## config.mk

```make
export PLATFORM = ihp-sg13g2
export DESIGN_NAME = text_console_ctrl
export DESIGN_NICKNAME = d
export VERILOG_FILES = /design/src/rtl/text_console_ctrl.sv
export SDC_FILE = /design/constraint.sdc
export NUM_CORES = 1
export LEC_CHECK = 0
export ABC_CLOCK_PERIOD_IN_PS = 1600
export BUFFER_PORTS_ARGS = -buffer_cell sg13g2_buf_1
export CORE_MARGIN = 25
export CORE_UTILIZATION = 55
export CTS_CLUSTER_DIAMETER = 40
export CTS_CLUSTER_SIZE = 8
export DETAILED_ROUTE_END_ITERATION = 10
export PLACE_DENSITY_LB_ADDON = 0.08
export REMOVE_ABC_BUFFERS = 1
export SLEW_MARGIN = 20
export SYNTH_ARGS = -nofsm -noshare
export SYNTH_HDL_FRONTEND = slang
export SYNTH_SLANG_ARGS = --single-unit
```

## constraint.sdc

```tcl
create_clock -name clk -period 1.6 [get_ports clk]
set_input_delay 0.32 -clock clk [delete_from_list [all_inputs] [get_ports clk]]
set_output_delay 0.32 -clock clk [all_outputs]
set_load 0.02 [all_outputs]
```

## src/rtl/text_console_ctrl.sv

```systemverilog
// Byte-stream text terminal sequencer for port A of char_buffer.
// Tracks a cursor over a COLS x ROWS grid, writes glyphs, and performs
// clear-screen and one-row hardware scroll through the single CPU-side port.
module text_console_ctrl #(
  parameter int         COLS  = 80,
  parameter int         ROWS  = 30,
  parameter logic [7:0] BLANK = 8'h20
) (
  input  logic        clk,
  input  logic        reset,
  input  logic [7:0]  in_data,
  input  logic        in_valid,
  output logic        in_ready,
  output logic [11:0] buf_addr,
  output logic [7:0]  buf_wdata,
  output logic        buf_we,
  output logic        buf_en,
  input  logic [7:0]  buf_rdata,
  output logic [4:0]  cursor_row,
  output logic [6:0]  cursor_col,
  output logic        busy
);

  localparam logic [11:0] COLS_A    = 12'(COLS);
  localparam logic [11:0] LAST_ADDR = 12'(COLS * ROWS - 1);
  localparam logic [11:0] LAST_DST  = 12'((ROWS - 1) * COLS - 1);
  localparam logic [11:0] CLR_BASE  = 12'((ROWS - 1) * COLS);
  localparam logic [4:0]  LAST_ROW  = 5'(ROWS - 1);
  localparam logic [6:0]  LAST_COL  = 7'(COLS - 1);

  typedef enum logic [2:0] {IDLE, PUT, SCR_RD, SCR_WR, SCR_CLR, CLS} state_t;

  state_t      state_q, state_d;
  logic [4:0]  row_q, row_d;
  logic [6:0]  col_q, col_d;
  logic [11:0] addr_q, addr_d;
  logic [7:0]  wdata_q, wdata_d;
  logic        we_q, we_d;
  logic        en_q, en_d;
  logic        busy_q, busy_d;
  logic [11:0] dst_q, dst_d;
  logic        bs_q, bs_d;
  logic        start_scroll;

  function automatic logic [11:0] lin(input logic [4:0] r, input logic [6:0] c);
    return 12'(r) * COLS_A + 12'(c);
  endfunction

  // State, cursor and registered bus outputs
  always_ff @(posedge clk) begin
    if (reset) begin
      state_q <= IDLE;
      row_q   <= '0;
      col_q   <= '0;
      addr_q  <= '0;
      wdata_q <= '0;
      we_q    <= 1'b0;
      en_q    <= 1'b0;
      busy_q  <= 1'b0;
      dst_q   <= '0;
      bs_q    <= 1'b0;
    end else begin
      state_q <= state_d;
      row_q   <= row_d;
      col_q   <= col_d;
      addr_q  <= addr_d;
      wdata_q <= wdata_d;
      we_q    <= we_d;
      en_q    <= en_d;
      busy_q  <= busy_d;
      dst_q   <= dst_d;
      bs_q    <= bs_d;
    end
  end

  // Next-state, cursor update and next bus cycle
  always_comb begin
    state_d      = state_q;
    row_d        = row_q;
    col_d        = col_q;
    addr_d       = addr_q;
    wdata_d      = wdata_q;
    we_d         = 1'b0;
    en_d         = 1'b0;
    busy_d       = 1'b0;
    dst_d        = dst_q;
    bs_d         = bs_q;
    start_scroll = 1'b0;

    unique case (state_q)
      IDLE: begin
        if (in_valid) begin
          if (in_data >= 8'h20 && in_data <= 8'h7E) begin
            state_d = PUT;
            addr_d  = lin(row_q, col_q);
            wdata_d = in_data;
            we_d    = 1'b1;
            en_d    = 1'b1;
            bs_d    = 1'b0;
          end else begin
            case (in_data)
              8'h08: begin
                if (col_q != '0) begin
                  state_d = PUT;
                  addr_d  = lin(row_q, col_q - 7'd1);
                  wdata_d = BLANK;
                  we_d    = 1'b1;
                  en_d    = 1'b1;
                  bs_d    = 1'b1;
                end
              end
              8'h0A: begin
                col_d = '0;
                if (row_q == LAST_ROW) start_scroll = 1'b1;
                else                   row_d = row_q + 5'd1;
              end
              8'h0D: col_d = '0;
              8'h0C: begin
                state_d = CLS;
                addr_d  = '0;
                wdata_d = BLANK;
                we_d    = 1'b1;
                en_d    = 1'b1;
                busy_d  = 1'b1;
              end
              default: ;
            endcase
          end
        end
      end
      PUT: begin
        state_d = IDLE;
        if (bs_q) begin
          col_d = col_q - 7'd1;
        end else if (col_q == LAST_COL) begin
          col_d = '0;
          if (row_q == LAST_ROW) start_scroll = 1'b1;
          else                   row_d = row_q + 5'd1;
        end else begin
          col_d = col_q + 7'd1;
        end
      end
      SCR_RD: begin
        state_d = SCR_WR;
        addr_d  = dst_q;
        we_d    = 1'b1;
        en_d    = 1'b1;
        busy_d  = 1'b1;
      end
      SCR_WR: begin
        busy_d = 1'b1;
        if (dst_q == LAST_DST) begin
          state_d = SCR_CLR;
          addr_d  = CLR_BASE;
          wdata_d = BLANK;
          we_d    = 1'b1;
          en_d    = 1'b1;
        end else begin
          state_d = SCR_RD;
          dst_d   = dst_q + 12'd1;
          addr_d  = dst_q + 12'd1 + COLS_A;
          en_d    = 1'b1;
        end
      end
      SCR_CLR, CLS: begin
        if (addr_q == LAST_ADDR) begin
          state_d = IDLE;
          if (state_q == CLS) begin
            row_d = '0;
            col_d = '0;
          end
        end else begin
          addr_d  = addr_q + 12'd1;
          wdata_d = BLANK;
          we_d    = 1'b1;
          en_d    = 1'b1;
          busy_d  = 1'b1;
        end
      end
      default: state_d = IDLE;
    endcase

    if (start_scroll) begin
      state_d = SCR_RD;
      addr_d  = COLS_A;
      en_d    = 1'b1;
      busy_d  = 1'b1;
      dst_d   = '0;
    end
  end

  assign in_ready   = (state_q == IDLE);
  // Read data only arrives during the write cycle itself, so the scroll
  // copy passes it straight through instead of waiting a further cycle.
  assign buf_wdata  = (state_q == SCR_WR) ? buf_rdata : wdata_q;
  assign buf_addr   = addr_q;
  assign buf_we     = we_q;
  assign buf_en     = en_q;
  assign busy       = busy_q;
  assign cursor_row = row_q;
  assign cursor_col = col_q;

endmodule

```

==> After elaboration in Yosys (flattened, before gate mapping) <==
Cells that the tools add are included.
{ "op_classes": {"mux": 65, "order_cmp": 2, "addsub": 8, "n_bitwise": 1, "n_reduce_logical": 22, "div_mod_pow": 0, "n_mul": 1, "shifts": 0, "eq_ne": 30} }
{ "ops": {"columns": ["operator", "n"], "rows": [
  ["12-bit two-way mux", 5],
  ["7-bit two-way mux", 8],
  ["8-bit two-way mux", 6],
  ["12-bit case mux with 4 select lines", 1],
  ["5-bit two-way mux", 8],
  ["8-bit by 4-bit == test with 1-bit output, second input constant", 4],
  ["12-bit by 1-bit adder with 12-bit output, second input constant", 2],
  ["12-bit by 7-bit adder with 12-bit output", 2],
  ["12-bit == test, second input constant", 2],
  ["12-bit case mux with 2 select lines", 1],
  ["8-bit case mux with 3 select lines", 1],
  ["7-bit case mux with 3 select lines", 1],
  ["1-bit two-way mux", 19],
  ["2-bit != test, second input constant", 9],
  ["8-bit case mux with 2 select lines", 1],
  ["3-bit two-way mux", 5],
  ["5-bit case mux with 3 select lines", 1],
  ["12-bit by 7-bit adder with 12-bit output, second input constant", 1],
  ["3-bit case mux with 4 select lines", 1],
  ["4-bit AND reduction", 3],
  ["6-bit AND reduction", 2],
  ["5-bit AND reduction", 2],
  ["8-bit by 6-bit >= comparator with 1-bit output, second input constant", 1],
  ["8-bit by 7-bit <= comparator with 1-bit output, second input constant", 1],
  ["other kinds (32)", 42]
]} }
{ "word_totals": {"reg_bits": 51, "rom_bits": 0, "mem_bits_rw": 0, "n_memories": 0, "latchBits": 0} }

==> Depth between registers and ports, before layout <==
Gate-level depths: netlist of the first run.
{ "depth": {"depth_word": 8, "ltp_mapped": 11} }

==> Worst setup path after synthesis of the first run <==
OpenSTA, ideal clock, no wires.
{ "synth_path": {"path_type": "reg-to-reg", "from": "reg col_q[2] (netlist: cursor_col[2])", "to": "reg we_q (netlist: buf_we)", "t_required_ns": 1.475, "setup_slack_ns": -0.058, "n_path_buf": 2, "path_stages_with_launch": 11, "arrival_ns": 1.534, "path_cell_list": "dfrbpq_1 -> buf_16 -> nor4_2 -> nand4_1 -> a221oi_1 -> nor2_1 -> nand4_1 -> buf_4 -> nor4_2 -> nor4_2 -> nor3_2"} }
{ "synth_between": {"elab_chain_cells": 6} }
{ "synth_rtl": {"columns": ["element", "line_no", "text"], "rows": [
  ["start, declared", "35", "logic [6:0] col_q, col_d;"],
  ["start signal, assigned", "65", "col_q <= col_d;"],
  ["7-bit nonzero test", "103", "if (col_q != '0) begin"],
  ["1-bit two-way mux", "103", null],
  ["1-bit case mux with 2 select lines", "101", "case (in_data)"],
  ["1-bit two-way mux", "93", "if (in_data >= 8'h20 && in_data <= 8'h7E) begin"],
  ["1-bit two-way mux", "92", "if (in_valid) begin"],
  ["1-bit case mux with 4 select lines", "90", "unique case (state_q)"],
  ["end signal, assigned", "68", "we_q <= we_d;"],
  ["end, declared", "38", "logic we_q, we_d;"]
]} }
No other way between the ends.
A chain may end at the register's enable or synchronous reset.

==> Final worst setup path of the first run <==
{ "layout_path": {"from": "reg col_q[0] (netlist: cursor_col[0])", "to": "reg addr_q[9] (netlist: buf_addr[9])"} }
{ "layout_between": {"elab_chain_cells": 7} }
{ "layout_rtl": {"columns": ["element", "line_no", "text"], "rows": [
  ["7-bit by 1-bit subtractor with 7-bit output", "105", "addr_d = lin(row_q, col_q - 7'd1);"],
  ["12-bit by 7-bit adder with 12-bit output", "46", "return 12'(r) * COLS_A + 12'(c);"],
  ["12-bit two-way mux", "103", null],
  ["12-bit case mux with 2 select lines", "101", null],
  ["12-bit two-way mux", "93", null],
  ["12-bit two-way mux", "92", null],
  ["12-bit case mux with 4 select lines", "90", null],
  ["end signal, assigned", "66", "addr_q <= addr_d;"],
  ["end, declared", "36", "logic [11:0] addr_q, addr_d;"]
]} }
Parallel ways exist; a longest one is shown, timed or not. The select of a mux whose other input is x is not followed.

==> results of run 1 <==
path summary, 6_finish.rpt:
kind,end
worst min register to register,wdata_q[5]
worst min-delay path,wdata_q[6]
worst max-delay path,buf_addr[9]
worst max register to register,buf_addr[9]
power groups by stage:
stage / clock network [mW] / logic [mW] / registers (mW)
final: 0.521 / 0.363 / 1.76
after global routing: 0.586 / 0.401 / 1.76
after CTS: 0.536 / 0.350 / 1.75
after detailed placement: 0 / 0.347 / 1.78
after global placement: 0 / 0.338 / 1.78
after floorplan: 0 / 0.166 / 1.80
cell families (layout without fill, tap and decap cells):
logic type | after synthesis | count (layout)
AO/OA/AOI/OAI | 144 | 144
flip-flops | 50 | 50
other | 1 | 50
buffers and inverters | 79 | 237
multiplexers | 13 | 13
AND/OR/NAND/NOR | 283 | 283
XOR/XNOR | 43 | 43
layer usage:
| layer | global-route usage [%] | wire length [microns] |
|---|---|---|
| Metal5 | 0 | 0 |
| Metal3 | 14.0 | 8430 |
| Metal4 | 0.295 | 1120 |
| Metal2 | 22.1 | 9580 |
repair_timing:
action | CTS | global route
resized for setup | 2 | 25
setup buffers | 2 | 9
pin swaps | 2 | 22
endpoints found under the setup margin | 27 | 51
endpoints found under the hold margin | 0 | 0
cell usage in the layout, fill, tap and decap left out, types with 15 or more instances in the layout:
| cell | count |
|---|---|
| nand4_1 | 23 |
| dfrbpq_1 | 44 |
| nor3_1 | 27 |
| nor2_1 | 74 |
| nand2_1 | 35 |
| o21ai_1 | 61 |
| buf_2 | 16 |
| nor2b_1 | 15 |
| inv_1 | 24 |
| tiehi | 50 |
| nand3_1 | 27 |
| buf_4 | 15 |
| buf_1 | 177 |
| xnor2_1 | 31 |
| and2_1 | 20 |
| a21oi_1 | 46 |
area by class of cell:
cell class	instances	area share [%]
multi-input combinational	483	51.2
timing repair buffer	203	16.9
clock buffer	9	1.35
clock inverter	6	0.338
inverter	19	1.09
tie	50	3.75
sequential	50	25.4
through the flow:
step	TNS, ps	cell area, sq um
final	-11.0	9670
after global placement	-163	9320
after detailed placement	-1170	9320
after floorplan	-2190	7820
after CTS	0	9510
after global routing	-778	9670
worst max-delay path: stages (launching register included):
cell	delay, ps
dfrbpq_2	220
nor4_2	240
buf_1	120
a21o_1	70
nand3_1	120
buf_2	150
o21ai_1	100
nand4_1	130
and4_1	120
o21ai_1	100
and2_1	110
registers in the layout, summed over array words and instances (netlist names):
signal      count
bs_q            1
buf_addr       12
buf_en          1
buf_we          1
busy            1
cursor_col      7
cursor_row      5
dst_q          12
state_q         3
wdata_q         7
==> run_results.csv, run 1 <==
group,metric,value,unit
power,leakage,309,nW
timing,period_share,101,%
timing,finalMaxSlewViolations,0,
routing,routed_wl,19.1,mm
logic_synthesis,synth_seq_cells,50,
cells_and_area,layout.nets,835,
power,p_seq_share,66.5,%
clocking,clock_path_buffers,2,
timing,fmax,0.621,GHz
cells_and_area,fill_cells,788,
cells_and_area,n_antenna_cell,0,
cells_and_area,instances_no_fill,820,
die,die_w,171,microns
grt,grt_pass1_vias,4848,
timing,tightestPinTransition,302,ps
worst_setup_path,startpoint_type,"flop",
worst_setup_path,endpoint_kind,"flop",
logic_synthesis,synth_top_cell_area_share,30.4,%
timing,setup_viol,1,
logic_synthesis,synth_top_area_cell,"dfrbpq_1",
clocking,cts_buffers,9,
logic_synthesis,netlist-cell-type-count,39,
grt,grt_max_degree,9,
placed_design,pre_cts_slack,-109,ps
die,fp.dieH,171,microns
grt,grt_pass1_wl,30.3,mm
placed_design,port_buffers,54,
die,num_io_pins,55,
worst_setup_path,r2r_start,"cursor_col[0]",
logic_synthesis,synthSimpleGateAreaFrac,32.2,%
clocking,htreeDepth,3,
grt,overflow,0,
placed_design,dp_cells,794,
timing,drv_fanout,0,
clocking,hold_buffers,0,
logic_synthesis,synth_mux_area_share,2.92,%
power,power_frac_comb,13.8,%
placed_design,dp_hpwl,15.7,mm
cells_and_area,seqCellArea,2460,sq um
cells_and_area,drive_gt1_share,7.80,%
power,max-vdd-ir-drop,7110,uV
cells_and_area,syn_to_final_growth,19.9,%
clocking,tritoncts,"done",
cells_and_area,post-route-util,68.5,%
worst_setup_path,criticalPathCategory,"reg2reg",
logic_synthesis,synth_xor_area_share,7.74,%
power,switching_share,20.6,%
logic_synthesis,yosys-top-cells-count,"nor2_1, o21ai_1, dfrbpq_1",
logic_synthesis,synth_comb_area_leader,"simple AND/OR/NAND/NOR gates",
worst_setup_path,cp_data_arrival_time,1730,ps
logic_synthesis,yosysMostFrequentCell,"nor2_1",
routing,ant_nets,0,
worst_setup_path,rrSetupSlack,-10,ps
logic_synthesis,synth_compound_area_share,17.8,%
die,tapCellCount,0,
worst_setup_path,worst_r2r_path_depth,10,
routing,wl_per_cell,23.3,microns
flow_run,timing.max_cap.violations,0,
logic_synthesis,syn_inst,613,
power,p_sw,0.544,mW
die,core_area,14100,sq um
routing,drc_errors,0,
routing,dr.pass1.iters,4,
power,p_int,2.10,mW
worst_setup_path,crit_path_start,"cursor_col[0]",
grt,grt_util_all_layers,8.86,%
run_status,violations,"setup timing",
routing,drtIter0Drc,425,
clocking,clk_latency,230,ps
power,power-per-cell-area,273,nW/um^2
hold_path,hold_path.class,"in2reg",
logic_synthesis,synth.cell_area,8070,sq um
die,rows,31,
logic_synthesis,yosysWarnings,1,
timing,rsz0062_at_grt,"true",
die,start_util,57.2,%
routing,routed_via_density,6.14,
timing,maxSlewHeadroom,88.0,%
placed_design,gp_congestion,0.534,
run_status,status,"complete, but fails checks",
timing,layout_setup_ws,-11.0,ps
die,die_area,29300,sq um
timing,hold_ws,314,ps
hold_path,hold_start,"reset",
power,total_power,2.64,mW
logic_synthesis,synthTopCellsByArea,"dfrbpq_1, o21ai_1, nor2_1",
timing,fin_crit,1610,ps
worst_setup_path,cp.required,1720,ps
grt,grt_antenna_before_repair,0,
logic_synthesis,synth_ff_type,"dfrbpq_1",
timing,hold_viol_final,0,
clocking,cts.clk_slew.worst_paths,50,ps
clocking,root_buffer,"buf_4",
clocking,clkSinkCount,50,
cells_and_area,multiInputGateArea,4950,sq um
logic_synthesis,syn_avg_cell_area,13.2,sq um
timing,skew,11.2,ps
worst_setup_path,crit_fanout,7,
power,clockPowerShare,19.7,%
hold_path,min_path_cells,2,
logic_synthesis,yosysSeqAreaShare,30.4,%
routing,via_count,5033,
(Power assumes the default switching activity.)
==> run 2: changes to the inputs <==
--- a/config.mk
+++ b/config.mk
@@ -13,7 +13,6 @@
 export CTS_CLUSTER_SIZE = 8
 export DETAILED_ROUTE_END_ITERATION = 10
 export PLACE_DENSITY_LB_ADDON = 0.08
-export REMOVE_ABC_BUFFERS = 1
 export SLEW_MARGIN = 20
 export SYNTH_ARGS = -nofsm -noshare
 export SYNTH_HDL_FRONTEND = slang
==> run_results.csv, run 2 (synthesized netlist as in run 1, its figures left out) <==
group,metric,value,unit
run_status,status,"complete, but fails checks",
run_status,violations,"setup timing",
flow_run,timing.max_cap.violations,0,
die,die_w,171,microns
die,start_util,57.2,%
cells_and_area,final_common_cell,"buf_1",
timing,period_share,102,%
worst_setup_path,endpoint_kind,"flop",
placed_design,dp_hpwl,15.0,mm
grt,grt_max_degree,9,
grt,grt_pass1_wl,29.8,mm
cells_and_area,post-route-util,68.8,%
grt,overflow,0,
grt,grt_util_all_layers,8.64,%
worst_setup_path,r2r_start,"cursor_col[1]",
routing,drc_errors,0,
timing,fin_setup_tns,-48.3,ps
routing,routed_via_density,5.96,
timing,rsz0062_at_grt,"true",
cells_and_area,layout_common_cells,"buf_1, nor2_1, o21ai_1, tiehi, a21oi_1",
cells_and_area,instances_no_fill,819,
worst_setup_path,crit_fanout,3,
die,fp.dieH,171,microns
grt,grt_pass1_vias,4833,
timing,skew,6.81,ps
clocking,htreeDepth,3,
routing,routed_wl,18.6,mm
timing,tightestPinTransition,332,ps
cells_and_area,layout.nets,833,
die,core_area,14100,sq um
hold_path,hold_start,"in_data[4]",
timing,fmax,0.614,GHz
die,die_area,29300,sq um
power,leakage,313,nW
placed_design,gp_congestion,0.541,
grt,grt_antenna_before_repair,0,
clocking,tritoncts,"done",
worst_setup_path,worst_r2r_path_depth,8,
cells_and_area,drive_gt1_share,9.40,%
clocking,clock_path_buffers,2,
timing,setup_viol,2,
routing,ant_nets,0,
timing,maxSlewHeadroom,86.8,%
routing,dr.pass1.iters,4,
hold_path,min_path_cells,3,
clocking,clk_latency,240,ps
routing,via_count,4883,
die,tapCellCount,0,
routing,wl_per_cell,22.7,microns
worst_setup_path,crit_path_start,"cursor_col[1]",
timing,hold_ws,301,ps
timing,drv_fanout,0,
worst_setup_path,cp.required,1710,ps
power,power-per-cell-area,274,nW/um^2
cells_and_area,n_antenna_cell,0,
placed_design,dp_cells,787,
clocking,cts.clk_slew.worst_paths,60,ps
die,rows,31,
hold_path,hold_path.class,"in2reg",
timing,hold_viol_final,0,
cells_and_area,fill_cells,760,
worst_setup_path,cp_data_arrival_time,1740,ps
timing,fin_crit,1630,ps
power,max-vdd-ir-drop,7310,uV
clocking,clkSinkCount,50,
clocking,cts_buffers,9,
power,total_power,2.66,mW
placed_design,port_buffers,54,
worst_setup_path,startpoint_type,"flop",
routing,drtIter0Drc,387,
cells_and_area,syn_to_final_growth,20.4,%
die,num_io_pins,55,
worst_setup_path,criticalPathCategory,"reg2reg",
timing,layout_setup_ws,-28.1,ps
clocking,root_buffer,"buf_4",
timing,finalMaxSlewViolations,0,
[run 2: timing repair]
action                     CTS  global route
pin swaps                    4            30
setup endpoints to repair   21            51
setup buffers                2            14
resized for setup            5            38
hold buffers                 0             0
[run 2: power by group]
group	internal, mW	switching (mW)
Combinational	0.146	0.219
Sequential	1.73	0.0213
Clock	0.227	0.315
[run 2: area by class of cell]
class	count	area [sq um]	share of cell area, %
clock inverters	6	32.7	0.336
repair buffers	201	1630	16.8
clock buffers	10	138	1.42
inverters	19	107	1.10
flip-flops and latches	50	2460	25.4
multi-input cells	483	4980	51.2
tie cells	50	363	3.74
[run 2: layer usage]
layer | vias up | routed length [microns] | track usage, %
Metal1 | 2528 | - | -
Metal2 | 2212 | 9430 | 21.1
Metal3 | 141 | 8450 | 14.0
Metal4 | 2 | 727 | 0.280
Metal5 | - | 4 | 0
[run 2: worst max-delay path, stage by stage, from the launching register on]
cell and delay (ps):
dfrbpq_2 200, or4_1 250, a221oi_1 170, nand3_1 150, o21ai_1 190, a21oi_1 140, o21ai_1 130, nand4_1 160
a21oi_1 100
[run 2: through the flow]
step	area (sq um)	setup WS [ps]
after detailed placement	9240	-108
after global routing	9710	-134
after floorplan	8430	5.28
after global placement	9240	-63.4
final	9710	-28.1
after CTS	9440	0.662
[run 2: final timing paths]
check	slack, ps	end
setup reg to reg	-30	buf_addr[10]
hold reg to reg	330	wdata_q[5]
setup / recovery	-30	buf_addr[10]
hold / removal	300	wdata_q[4]
==> run 3: changes to the inputs <==
--- a/config.mk
+++ b/config.mk
@@ -5,10 +5,9 @@
 export SDC_FILE = /design/constraint.sdc
 export NUM_CORES = 1
 export LEC_CHECK = 0
-export ABC_CLOCK_PERIOD_IN_PS = 1600
 export BUFFER_PORTS_ARGS = -buffer_cell sg13g2_buf_1
 export CORE_MARGIN = 25
-export CORE_UTILIZATION = 55
+export CORE_UTILIZATION = 60
 export CTS_CLUSTER_DIAMETER = 40
 export CTS_CLUSTER_SIZE = 8
 export DETAILED_ROUTE_END_ITERATION = 10
==> constraint.sdc (replaced) <==
create_clock -name clk -period 2.1 [get_ports clk]
set_input_delay 0.42 -clock clk [delete_from_list [all_inputs] [get_ports clk]]
set_output_delay 0.42 -clock clk [all_outputs]
set_load 0.02 [all_outputs]
==> run_results.csv, run 3 (synthesized netlist as in run 1, its figures left out) <==
group,metric,value,unit
run_status,status,"finished, final reports clean",
routing,dr.pass1.iters,5,
worst_setup_path,startpoint_type,"flop",
grt,grt_util_all_layers,8.40,%
power,clockPowerShare,20.2,%
power,power-per-cell-area,224,nW/um^2
worst_setup_path,endpoint_kind,"primary output",
timing,layout_setup_ws,188,ps
cells_and_area,drive_gt1_share,3.44,%
timing,rsz0062_at_grt,"false",
timing,drv_fanout,0,
grt,overflow,0,
cells_and_area,fill_cells,706,
worst_setup_path,cp_data_arrival_time,1490,ps
placed_design,dp_cells,711,
placed_design,dp_hpwl,14.1,mm
cells_and_area,final_common_cell,"buf_1",
clocking,hold_buffers,0,
clocking,cts.clk_slew.worst_paths,50,ps
flow_run,timing.max_cap.violations,0,
worst_setup_path,crit_fanout,8,
cells_and_area,syn_to_final_growth,8.72,%
clocking,cts.repair.resized,0,
placed_design,port_buffers,54,
grt,grt_pass1_wl,27.9,mm
timing,period_share,91.0,%
clocking,clkSinkCount,50,
cells_and_area,layout.nets,741,
power,power_frac_comb,11.3,%
die,fp.dieH,166,microns
power,leakage,298,nW
clocking,cts_setup_buffers,0,
die,die_area,27500,sq um
die,tapCellCount,0,
hold_path,hold_path.class,"reg2reg",
timing,fin_setup_tns,0,ps
power,p_seq_share,68.4,%
die,core_area,13100,sq um
clocking,clock_path_buffers,2,
routing,ant_nets,0,
routing,wl_per_cell,23.8,microns
placed_design,gp_congestion,0.511,
timing,fmax,0.523,GHz
hold_path,hold_start,"wdata_q[2]",
clocking,tritoncts,"done",
routing,drc_errors,0,
timing,maxSlewHeadroom,86.3,%
timing,fin_crit,1910,ps
cells_and_area,layout_common_cells,"buf_1, nor2_1, o21ai_1, dfrbpq_1, tiehi",
cells_and_area,instances_no_fill,726,
clocking,clk_latency,240,ps
routing,routed_via_density,6.39,
grt,grt_max_degree,9,
die,die_w,166,microns
worst_setup_path,cp.required,1680,ps
die,rows,30,
die,start_util,61.8,%
timing,finalMaxSlewViolations,0,
placed_design,pre_cts_slack,123,ps
timing,tightestPinTransition,343,ps
power,switching_share,20.4,%
power,p_sw,0.400,mW
worst_setup_path,r2r_start,"dst_q[1]",
clocking,root_buffer,"buf_4",
timing,setup_viol,0,
routing,via_count,4640,
timing,hold_viol_final,0,
die,num_io_pins,55,
timing,hold_ws,336,ps
cells_and_area,n_antenna_cell,0,
grt,grt_antenna_before_repair,0,
worst_setup_path,crit_path_start,"state_q[2]",
routing,drtIter0Drc,339,
worst_setup_path,criticalPathCategory,"reg2out",
timing,skew,13.5,ps
clocking,cts_buffers,9,
cells_and_area,post-route-util,67.2,%
power,max-vdd-ir-drop,3970,uV
routing,routed_wl,17.3,mm
clocking,htreeDepth,3,
power,p_int,1.56,mW
grt,grt_pass1_vias,4480,
-- run 3: worst paths after layout --
path / depth (start not counted) / to / slack [ps]
hold / removal: 2 / wdata_q[2] / 340
hold reg to reg: 2 / wdata_q[2] / 340
setup reg to reg: 7 / wdata_q[3] / 200
setup / recovery: 6 / buf_wdata[5] / 190
-- run 3: metal layers --
metal	GRT usage, %	vias to the layer above	routed length, microns
Metal1	-	2346	-
Metal2	21.2	2074	8530
Metal3	13.1	220	7660
Metal4	0.272	0	1120
Metal5	0	-	0
-- run 3: layout make-up --
class | instances | area (sq um) | share of cell area [%]
multi-input combinational | 483 | 4900 | 55.8
sequential | 50 | 2450 | 27.9
timing repair buffer | 109 | 793 | 9.04
tie | 50 | 363 | 4.14
clock buffer | 9 | 131 | 1.49
inverter | 19 | 105 | 1.20
clock inverter | 6 | 32.7 | 0.372
-- run 3: per-stage QoR --
stage / cell area [sq um] / power [mW]
2_1_floorplan: 8420 / 1.51
3_3_place_gp: 8610 / 1.58
3_5_place_dp: 8610 / 1.58
4_1_cts: 8770 / 1.97
5_1_grt: 8770 / 2.04
6_report: 8770 / 1.96
-- run 3: worst max-delay path, stage by stage (launching register included) --
cell      delay, ps
dfrbpq_1        240
buf_1           150
nand2b_1        180
nor2_2          110
buf_1           230
mux2_1          220
buf_1           120
-- run 3: power by group through the flow --
stage | clock network, mW | logic [mW] | registers, mW
after CTS | 0.408 | 0.221 | 1.34
after detailed placement | 0 | 0.220 | 1.36
after global routing | 0.448 | 0.247 | 1.35
after global placement | 0 | 0.215 | 1.36
final | 0.398 | 0.222 | 1.34
after floorplan | 0 | 0.148 | 1.37
